`src/rtl/pipeline_debug_unit.sv`:
```
// pipeline_debug_unit: host-facing debug controller for the MIPS pipeline.
// Decodes single-byte UART commands to run, single-step or pause the
// pipeline through a registered clock-enable, then captures the probe bus
// into a snapshot and streams it out byte-by-byte, word 0 first, each word
// little-endian.
//
// Transmit handshake: a byte moves only in a cycle where tx_valid and
// tx_ready are both 1. tx_valid is a function of the state alone (never of
// tx_ready); once raised it stays high with tx_data stable until the
// transfer, and with tx_ready held high one byte moves per cycle.

module pipeline_debug_unit #(
    parameter int NUM_WORDS = 8
) (
    input  logic                   clk,
    input  logic                   reset,
    input  logic [7:0]             rx_data,
    input  logic                   rx_valid,
    input  logic [32*NUM_WORDS-1:0] probe_bus,
    input  logic                   halt_detected,
    output logic [7:0]             tx_data,
    output logic                   tx_valid,
    input  logic                   tx_ready,
    output logic                   pipe_enable,
    output logic                   busy
);

    localparam int NUM_BYTES = NUM_WORDS * 4;
    localparam int CNT_W     = $clog2(NUM_BYTES + 1);
    localparam logic [CNT_W-1:0] LAST_BYTE = CNT_W'(NUM_BYTES - 1);

    localparam logic [7:0] CMD_CONT  = 8'h63;  // 'c'
    localparam logic [7:0] CMD_STEP  = 8'h73;  // 's'
    localparam logic [7:0] CMD_DUMP  = 8'h64;  // 'd'
    localparam logic [7:0] CMD_PAUSE = 8'h70;  // 'p'

    typedef enum logic [2:0] {
        ST_IDLE  = 3'd0,
        ST_RUN   = 3'd1,
        ST_STEP  = 3'd2,
        ST_LATCH = 3'd3,
        ST_SEND  = 3'd4
    } state_t;

    state_t                  state;
    state_t                  state_next;
    logic                    pipe_enable_next;
    logic                    xfer;
    logic [32*NUM_WORDS-1:0] snapshot;
    logic [32*NUM_WORDS-1:0] snap_shifted;
    logic [CNT_W-1:0]        byte_cnt;

    // A byte leaves only on a completed valid/ready handshake.
    assign xfer = tx_valid && tx_ready;

    // Select the byte addressed by the counter; idle output reads as zero.
    assign snap_shifted = snapshot >> {byte_cnt, 3'b000};
    assign tx_valid     = (state == ST_SEND);
    assign tx_data      = tx_valid ? snap_shifted[7:0] : 8'h00;
    assign busy         = (state != ST_IDLE);

    // Next-state decode; commands are only honoured in IDLE (and 'p' in RUN),
    // everything else is silently dropped.
    always_comb begin
        state_next       = state;
        pipe_enable_next = 1'b0;
        case (state)
            ST_IDLE: begin
                if (rx_valid) begin
                    case (rx_data)
                        CMD_CONT: state_next = ST_RUN;
                        CMD_STEP: state_next = ST_STEP;
                        CMD_DUMP: state_next = ST_LATCH;
                        default:  state_next = ST_IDLE;
                    endcase
                end
            end
            ST_RUN: begin
                // A halt beats a simultaneous pause so the halt is always dumped.
                if (halt_detected) begin
                    state_next = ST_LATCH;
                end else if (rx_valid && (rx_data == CMD_PAUSE)) begin
                    state_next = ST_IDLE;
                end
            end
            ST_STEP:  state_next = ST_LATCH;
            ST_LATCH: state_next = ST_SEND;
            ST_SEND: begin
                if (xfer && (byte_cnt == LAST_BYTE)) begin
                    state_next = ST_IDLE;
                end
            end
            default:  state_next = ST_IDLE;
        endcase
        // The enable is registered, so it follows the state being entered.
        pipe_enable_next = (state_next == ST_RUN) || (state_next == ST_STEP);
    end

    // State register.
    always_ff @(posedge clk) begin
        if (reset) begin
            state <= ST_IDLE;
        end else begin
            state <= state_next;
        end
    end

    // Registered pipeline clock-enable.
    always_ff @(posedge clk) begin
        if (reset) begin
            pipe_enable <= 1'b0;
        end else begin
            pipe_enable <= pipe_enable_next;
        end
    end

    // Snapshot capture in LATCH and byte counter advance on each transfer.
    always_ff @(posedge clk) begin
        if (reset) begin
            snapshot <= '0;
            byte_cnt <= '0;
        end else if (state == ST_LATCH) begin
            snapshot <= probe_bus;
            byte_cnt <= '0;
        end else if (xfer) begin
            byte_cnt <= byte_cnt + CNT_W'(1);
        end
    end

endmodule

```
`config.mk`:
```
export PLATFORM = asap7
export DESIGN_NAME = pipeline_debug_unit
export DESIGN_NICKNAME = d
export VERILOG_FILES = /design/src/rtl/pipeline_debug_unit.sv
export SDC_FILE = /design/constraint.sdc
export NUM_CORES = 1
export LEC_CHECK = 0
export CAP_MARGIN = 20
export CORE_MARGIN = 0.5
export CORE_UTILIZATION = 26
export CORNER = BC
export CTS_CLUSTER_DIAMETER = 20
export DETAILED_ROUTE_END_ITERATION = 10
export DONT_BUFFER_PORTS = 1
export PLACE_DENSITY = 0.4
export SLEW_MARGIN = 20
export SYNTH_ARGS = -nofsm -noshare
export SYNTH_HDL_FRONTEND = slang
export SYNTH_SLANG_ARGS = --single-unit
export TNS_END_PERCENT = 50
```
`constraint.sdc`:
```
# times in ps, capacitances in fF
create_clock -name clk -period 395 [get_ports clk]
set_input_delay 0 -clock clk [delete_from_list [all_inputs] [get_ports clk]]
set_output_delay 0 -clock clk [all_outputs]
set_load 2 [all_outputs]
```
==> summary.txt, run 1 <==
Run status
  – Outcome: finished with violations
  – Failing checks: negative hold slack

Layout
  – Finished Layout Cells: 2188
  – Share of post-route cells with drive strength above 1: between 50 and 60%
  – Area Overhead vs Synth: 30.2%
  – Final nets: 2201
  – Ant diodes: 0

Power and ir drop
  – Comb pwr share: just under 8%
  – Leak pwr: 167 nW
  – Pwr/cell area: about 8500 mW/mm²
  – Psw: ~0.47 mW
  – Peak supply drop: about 4.0 mV
  – Pwr Total: 2.04 mW
  – Share of power burned in registers: between 50% and 60%
  – Sw Ratio: 22.8%
  – Clock Power Share: 41.4%
  – Pint: around 1.6 mW

Timing
  – Period minus WS final: roughly 350 ps
  – Slew HR: between 20% and 30%
  – Fmax: approximately 2900 MHz
  – Pins over their slew limit: 0
  – Crit share post-route: roughly nine tenths
  – Final WS setup: around 47 ps
  – Hold Vio Cnt, Final: between 200 and 250
  – Slew @ Worst Pin: around 230 ps
  – Setup TNS: 0 ps
  – RSZ-0062 raised after global routing: no
  – Final setup fails: 0
  – Hold WS: -38.9 ps
  – Setup Skew: about 8.2 ps

Synth
  – Async SR Flop Fraction: 0%
  – Post-synthesis instance total: approximately 1300
  – Syn_nets: 1617
  – Avg Inst Size Synth: approximately 0.14 µm²
  – Share of the synthesized area in the top cell type: 42.2%
  – Synth top cells by count: NAND2x1, OA211x2, DFFHQNx1
  – Synth Register Bits: 266
  – Syn Std Cell Area: approximately 180 µm²
  – Ys Warns: 1
  – Yosys cell types: 35
  – Synth area leader: DFFHQNx1
  – Ys flop type: DFFHQNx1
  – Post-synthesis sequential area ratio: ~42%
  – Area contributors post-synth: DFFHQNx1, OA211x2, NAND2x1
  – Most common cell in the synthesized netlist: NAND2x1

GRT
  – Vias in the first global route: 12727
  – Grt total ovfl: 0
  – First-pass GRT wire length: 8.46 mm
  – Largest net degree at the start of global routing: 94
  – Total GRT Usage: a little under a tenth

Routing
  – Iter 0 DRT Violations: around 360
  – Vias/cell: 7.15
  – Initial DRT Pass Iterations: 6
  – M4 WL: 531 µm
  – Detail Route Antenna Nets: 0
  – WL/cell: between 2 and 3 µm
  – WL M3: about 2.8 mm
  – Wl on M2: around 2.7 mm
  – Number of remaining DRC errors: 0
  – Routed via count: 15638
  – Top sig layer: M6
  – Routed Wire Length: around 6.3 mm

Setup path
  – Req. time, crit path: 395 ps
  – WS Path Type: register to output port
  – Worst EP arrival: ~350 ps
  – Critical path capture point type: output port
  – Critical path launch point type: register
  – Critical Path Fanout Max: 20

Flow run
  – Max Cap Viol: 0

Placement
  – RePlAce Congestion: approximately 0.56
  – Pre-CTS setup slack: about 120 ps
  – Post-Place Cells: between 1000 and 1500
  – Dpl hpwl: between 4 and 5 mm
  – Port Buffers: 0

CTS
  – Clock-pin slew on the worst setup and hold paths: 16 ps
  – CTS Root Cell: BUFx8
  – CTS tree: built
  – # Post-CTS Setup Buffers: 0
  – Worst skew pair latency: 70 ps
  – Number of buffers created by CTS: 17
  – Max clock buf depth: 3
  – Level count of the clock H-tree: 1
  – Cts hold-fix bufs: about 300
  – Post-CTS Resized: 0
  – Clk sinks: roughly 270

Die
  – Io pins: between 200 and 300
  – Initial core utilization: 26.2%
  – # rows: 98
  – Die Width: between 20 and 30 µm
  – Die H: 27.6 µm
  – Die ar.: 762 µm²
  – CORE AREA: roughly 700 µm²

Worst hold path
  – Worst Hold Class: input port to register
-- sequential cells by signal, summed over array words and instances (netlist names) --
register     cells
byte_cnt         6
pipe_enable      1
snapshot       256
state            3
-- cells by family after synthesis --
logic type	Yosys count	share of synthesized area [%]
buffers and inverters	175	6.74
DFF	266	42.2
AOI/OAI and AO/OA	454	29.2
and+or+nand+nor	451	21.7
xor gates and xnor gates	2	0.174
-- metal layers --
layer / vias up / GRT usage [%]
M6: 0 / 0
M4: 192 / 3.62
M3: 806 / 16.2
M7: - / 0
M1: 5957 / -
M2: 8681 / 22.8
M5: 2 / 3.42
-- cell type report --
type                            instances  area (µm²)
Tap cell                              246        7.17
Inverter                               44        2.00
Timing Repair Buffer                  696        52.1
Clock inverter                          1       0.146
Multi-Input combinational cell        907        94.1
Clock buffer                           28        6.52
Fill cell                            3560         462
Sequential cell                       266        77.6
-- worst paths after layout --
check             slack [ps]             to            from  depth (start not counted)
setup / recovery          47     tx_data[5]     byte_cnt[1]                          5
hold reg to reg           61    byte_cnt[4]     byte_cnt[4]                          2
hold / removal           -39  snapshot[204]  probe_bus[204]                          3
setup reg to reg          85  snapshot[219]        state[2]                          8
-- cells in the final DEF, fill, tap and decap left out, drive strengths merged --
master  instances
AO33            4
AND3            6
AOI211         12
OA31            7
AO32            8
AO221           1
AOI21           2
OR4             4
AO21           93
DFFHQN        266
OR2             1
NAND2         307
OAI21           3
AO211           1
XNOR2           1
XOR2            1
OR3            19
OA211         286
OA21            3
NAND3           2
AOI221         10
NOR2            4
AND2          101
INV            45
AND5            2
OR5             4
NOR3            1
AO222          12
BUF           724
AOI22          12
-- critical path, stage by stage (launching register included) --
cell	delay, ps
DFFHQNx1	83
NOR2x1	75
BUFx3	42
AO33x2	32
OA21x2	18
OA31x2	20
-- power groups by stage --
stage | clock network, mW | registers, mW | logic, mW
finish | 0.846 | 1.04 | 0.159
global route | 0.886 | 1.04 | 0.167
CTS | 0.858 | 1.04 | 0.107
detailed placement | 0 | 1.07 | 0.0657
global placement | 0 | 1.07 | 0.0658
floorplan | 0 | 1.07 | 0.0609
-- stage by stage --
stage / area [µm²] / utilization, %
finish: 240 / 34.2
global route: 240 / 34.2
floorplan: 184 / -
CTS: 213 / 30.3
detailed placement: 184 / 26.2
global placement: 184 / 26.2
(Power assumes the default switching activity.)
==> run 2, diff against run 1 <==
- CORE_UTILIZATION: 26 -> 63
- PLACE_DENSITY: 0.4 -> 0.79
- TNS_END_PERCENT: 50 -> 20
- clock period: 395 -> 380 ps (I/O delays scaled with it)
==> summary.txt, run 2 (synthesis results as in run 1) <==
GRT
  – Largest net degree at the start of global routing: 102
  – Grt total ovfl: 0
  – Vias in the first global route: around 13000
  – Total GRT Usage: between 15 and 20%
  – First-pass GRT wire length: 6.95 mm

Timing
  – Slew @ Worst Pin: about 190 ps
  – Slew HR: between 30% and 40%
  – Hold WS: -44.8 ps
  – Crit share post-route: 98.5%
  – RSZ-0062 raised after global routing: no
  – Setup TNS: 0 ps
  – Pins over their slew limit: 0
  – Final WS setup: ~5.7 ps
  – Fmax: 2670 MHz
  – Final setup fails: 0
  – Hold Vio Cnt, Final: 236
  – Period minus WS final: between 300 and 400 ps
  – Setup Skew: roughly 5.9 ps

Die
  – Io pins: 280
  – CORE AREA: between 200 and 300 µm²
  – # rows: 63
  – Die Width: between 15 and 20 µm
  – Die ar.: about 330 µm²
  – Initial core utilization: 63.6%
  – Die H: ~18 µm

Routing
  – WL M3: about 2.6 mm
  – Initial DRT Pass Iterations: 4
  – Vias/cell: ~7.9
  – M4 WL: 809 µm
  – Detail Route Antenna Nets: 0
  – Number of remaining DRC errors: 0
  – Routed via count: 16223
  – WL/cell: approximately 2.6 µm
  – Iter 0 DRT Violations: ~640
  – Wl on M2: approximately 1.7 mm
  – Routed Wire Length: 5.35 mm
  – Top sig layer: M7

Worst hold path
  – Worst Hold Class: input port to register
  – Worst Hold Depth: 3

Layout
  – Area Overhead vs Synth: 27.3%
  – Number of flip-flops in the largest register: around 260
  – Commonest non-fill, non-tap cell in the layout: BUFx2
  – Fill count: about 1200
  – Ant diodes: 0
  – Final Core Density: about four fifths
  – Final nets: roughly 2200
  – Share of post-route cells with drive strength above 1: 58.7%
  – Largest regs: snapshot (256), byte_cnt (6), state (3)
  – Commonest cells after routing, fill and taps aside: BUFx2, NAND2x1, OA211x2, DFFHQNx1, AND2x2
  – Largest Register: snapshot

Placement
  – Pre-CTS setup slack: roughly 120 ps
  – Dpl hpwl: around 3.2 mm
  – Port Buffers: 0
  – RePlAce Congestion: 0.604

CTS
  – Clock-pin slew on the worst setup and hold paths: 14 ps
  – Clk sinks: between 200 and 300
  – Number of buffers created by CTS: 29
  – Max clock buf depth: 3
  – # Post-CTS Setup Buffers: 0
  – CTS Root Cell: BUFx4
  – Level count of the clock H-tree: 1
  – Worst skew pair latency: about 76 ps
  – CTS tree: built

Setup path
  – Critical path launch point type: register
  – Critical path capture point type: output port
  – Worst EP arrival: ~370 ps
  – R2R cell count: 7
  – Req. time, crit path: approximately 380 ps
  – WS Path Type: register to output port
  – Critical Path Fanout Max: a little over 100

Power and ir drop
  – Pwr Total: between 2 and 2.5 mW
  – Peak supply drop: between 4 and 5 mV
  – Pwr/cell area: around 8900 mW/mm²
  – Leak pwr: approximately 160 nW

Flow run
  – Max Cap Viol: 0

Run status
  – Outcome: finished with violations
  – Failing checks: negative hold slack
## run 2: cell types whose count changed in the layout (fill, tap and decap cells not counted), moves of 3 or more
cell     before  now
BUFx8         3   26
BUFx4         0    3
BUFx2       674  642
BUFx16f      14    2
## run 2: power by group
group	internal (mW)	switching, mW	leakage (nW)	total [mW]
Clock	0.467	0.380	6.01	0.847
Combinational	0.0950	0.0646	115	0.160
Sequential	1.07	0.00785	44.0	1.08
## run 2: path summary, 6_finish.rpt
| check | start | endpoint | slack [ps] |
|---|---|---|---|
| worst min-delay path | probe_bus[98] | snapshot[98] | -45 |
| worst min register to register | byte_cnt[4] | byte_cnt[4] | 61 |
| worst max-delay path | byte_cnt[0] | tx_data[2] | 6 |
| worst max register to register | state[2] | snapshot[84] | 47 |
## run 2: per-layer routing
metal	global-route usage, %	vias to the layer above
M7	0	-
M6	0	2
M5	5.82	4
M4	6.19	265
M3	31.9	1606
M2	40.1	8433
M1	-	5913
## run 2: repair_timing
action                                 in CTS  in global routing
gates resized for setup                     0                  0
hold buffers                              286                345
endpoints found under the hold margin     266                266
## run 2: final cells by class
| cell class | instances | area, µm² | area share [%] |
|---|---|---|---|
| Clock buffer | 49 | 7.17 | 3.06 |
| Inverter | 44 | 1.98 | 0.846 |
| Multi-Input combinational cell | 907 | 94.1 | 40.2 |
| Sequential cell | 266 | 77.6 | 33.1 |
| Tap cell | 126 | 3.67 | 1.57 |
| Timing Repair Buffer | 658 | 49.8 | 21.2 |
## run 2: metrics by stage
stage | cells | cell area, µm²
6_report | 2050 | 234
5_1_grt | 2050 | 234
4_1_cts | 1705 | 209
3_5_place_dp | 1370 | 181
3_3_place_gp | 1368 | 180
2_1_floorplan | 1348 | 184
## run 2: critical path, cell delays in order, from the launching register on
cell,delay [ps]
DFFHQNx3,71
BUFx6f,34
AND2x2,41
AO21x1,18
AO222x2,32
AOI211x1,17
OA31x2,30
==> run 3, diff against run 2 <==
- CORE_UTILIZATION: 63 -> 65
- CTS_BUF_LIST: default -> BUFx8_ASAP7_75t_R
- PLACE_DENSITY: 0.79 -> 0.82
==> summary.txt, run 3 (synthesis results as in run 1) <==
Run status
  – Outcome: finished with violations
  – Failing checks: negative hold slack

Routing
  – Routed Wire Length: between 5 and 6 mm
  – Iter 0 DRT Violations: 563
  – Detail Route Antenna Nets: 0
  – WL/cell: between 2 and 3 µm
  – Routed via count: between 15000 and 20000
  – Number of remaining DRC errors: 0
  – Wl on M2: 1.70 mm
  – WL M3: approximately 2.8 mm
  – Vias/cell: between 7 and 8
  – Initial DRT Pass Iterations: 4
  – M4 WL: around 860 µm

Worst hold path
  – Min-Delay Endpoint: snapshot[14]
  – Worst Hold Class: input port to register
  – Worst hold path startpoint: probe_bus[14]
  – Worst Hold Depth: 3

Power and ir drop
  – Psw: ~0.46 mW
  – Peak supply drop: between 4 and 5 mV
  – Pwr/cell area: 8690 mW/mm²
  – Leak pwr: about 160 nW
  – Sw Ratio: 22.7%
  – Comb pwr share: between 7 and 8%
  – Share of power burned in registers: ~54%
  – Clock Power Share: roughly two fifths
  – Pint: approximately 1.6 mW

Timing
  – RSZ-0062 raised after global routing: no
  – Hold Vio Cnt, Final: roughly 230
  – Setup TNS: 0 ps
  – Fmax: 2690 MHz
  – Period minus WS final: around 370 ps
  – Setup Skew: roughly 4.5 ps
  – Final setup fails: 0
  – Pins over their slew limit: 0
  – Hold WS: -31.6 ps
  – Slew HR: between 30% and 40%
  – Crit share post-route: 97.9%
  – Slew @ Worst Pin: 222 ps
  – Final WS setup: 8.10 ps

Flow run
  – Max Cap Viol: 0

Layout
  – Final nets: about 2200
  – Fill count: between 1000 and 1500
  – Final Core Density: ~83%
  – Largest regs: snapshot (256), byte_cnt (6), state (3)
  – Largest Register: snapshot
  – Commonest non-fill, non-tap cell in the layout: BUFx2
  – Area Overhead vs Synth: 26.2%
  – Ant diodes: 0
  – Number of flip-flops in the largest register: 256
  – Commonest cells after routing, fill and taps aside: BUFx2, NAND2x1, OA211x2, DFFHQNx1, AND2x2
  – Share of post-route cells with drive strength above 1: 57.6%

Die
  – Die Width: between 15 and 20 µm
  – Die H: 17.8 µm
  – Die ar.: 318 µm²
  – Io pins: 280
  – # rows: 62
  – CORE AREA: 280 µm²
  – Initial core utilization: between 60% and 70%

GRT
  – Grt total ovfl: 0
  – First-pass GRT wire length: about 7.0 mm
  – Vias in the first global route: roughly 13000
  – Total GRT Usage: 17.6%
  – Largest net degree at the start of global routing: 116

Setup path
  – Critical path capture point type: output port
  – FF-to-FF End: snapshot[84]
  – Worst EP arrival: 372 ps
  – R2R cell count: 6
  – Req. time, crit path: between 300 and 400 ps
  – R2r setup slk: roughly 51 ps
  – WS Path Type: register to output port
  – Critical Path Fanout Max: a little under 90
  – Critical path launch point type: register
  – Crit Reg-Reg Startpoint: state[2]

CTS
  – CTS Root Cell: BUFx8
  – Worst skew pair latency: between 60 and 70 ps
  – Clk sinks: roughly 270
  – CTS tree: built
  – Max clock buf depth: 3
  – Post-CTS Resized: 0
  – Number of buffers created by CTS: 30
  – Level count of the clock H-tree: 1
  – Clock-pin slew on the worst setup and hold paths: 12 ps

Placement
  – RePlAce Congestion: between 0.6 and 0.7
  – Dpl hpwl: 3.24 mm
  – Pre-CTS setup slack: between 100 and 150 ps
  – Port Buffers: 0
[run 3: cell types whose count changed in the layout (fill, tap and decap cells not counted), sizes merged]
cell,delta
BUF,-28
INV,+21
[run 3: area by class of cell]
class	count	area [µm²]	area share, %
clock buffer	32	5.60	2.41
clock inverter	21	0.991	0.427
inverter	44	1.98	0.854
multi-input combinational	907	94.1	40.5
sequential	266	77.6	33.4
tap	124	3.62	1.56
timing repair buffer	647	48.3	20.8
[run 3: metrics by stage]
| stage | hold slack [ps] | area, µm² | total power [mW] | instances |
|---|---|---|---|---|
| 4_1_cts | -56.8 | 207 | 1.95 | 1700 |
| 2_1_floorplan | -5.27 | 184 | 1.18 | 1348 |
| 5_1_grt | -34.3 | 232 | 2.05 | 2041 |
| 3_5_place_dp | -4.74 | 180 | 1.18 | 1363 |
| 3_3_place_gp | -4.82 | 180 | 1.18 | 1363 |
| 6_report | -31.6 | 232 | 2.02 | 2041 |
[run 3: layer usage]
layer / GRT usage, % / vias to the layer above / part of all wire [%]
M1: - / 5896 / -
M6: 0 / 0 / 0
M2: 40.8 / 8415 / 31
M3: 32.5 / 1649 / 50
M4: 8.05 / 226 / 16
M5: 5.83 / 2 / 4.1
M7: 0 / - / 0
[run 3: how the worst max path moves through the flow]
stage / startpoint / endpoint / slack (ps) / cells after the start
final: byte_cnt[0] / tx_data[4] / 8 / 6
after detailed placement: byte_cnt[0] / tx_data[4] / 107 / 6
after floorplan: byte_cnt[0] / byte_cnt[5] / 181 / 6
after CTS: byte_cnt[0] / tx_data[4] / 38 / 6
after global routing: byte_cnt[0] / tx_data[4] / 9 / 6
after global placement: byte_cnt[0] / tx_data[4] / 111 / 6
[run 3: power groups by stage]
stage               Clock [mW]  Sequential [mW]  Combinational (mW)
global placement             0             1.12              0.0639
floorplan                    0             1.11              0.0633
CTS                      0.764             1.08               0.103
global route             0.800             1.08               0.164
finish                   0.776             1.08               0.160
detailed placement           0             1.12              0.0645
[run 3: critical path, stage by stage, from the launching register on]
cell      delay, ps
DFFHQNx3         79
INVx2            36
BUFx6f           33
AO21x1           35
AO222x2          34
AOI211x1         14
OA31x2           30
[run 3: timing repair]
action	CTS	global route
setup endpoints to repair	0	0
endpoints found under the hold margin	265	265
hold buffers	284	341
setup buffers	0	0
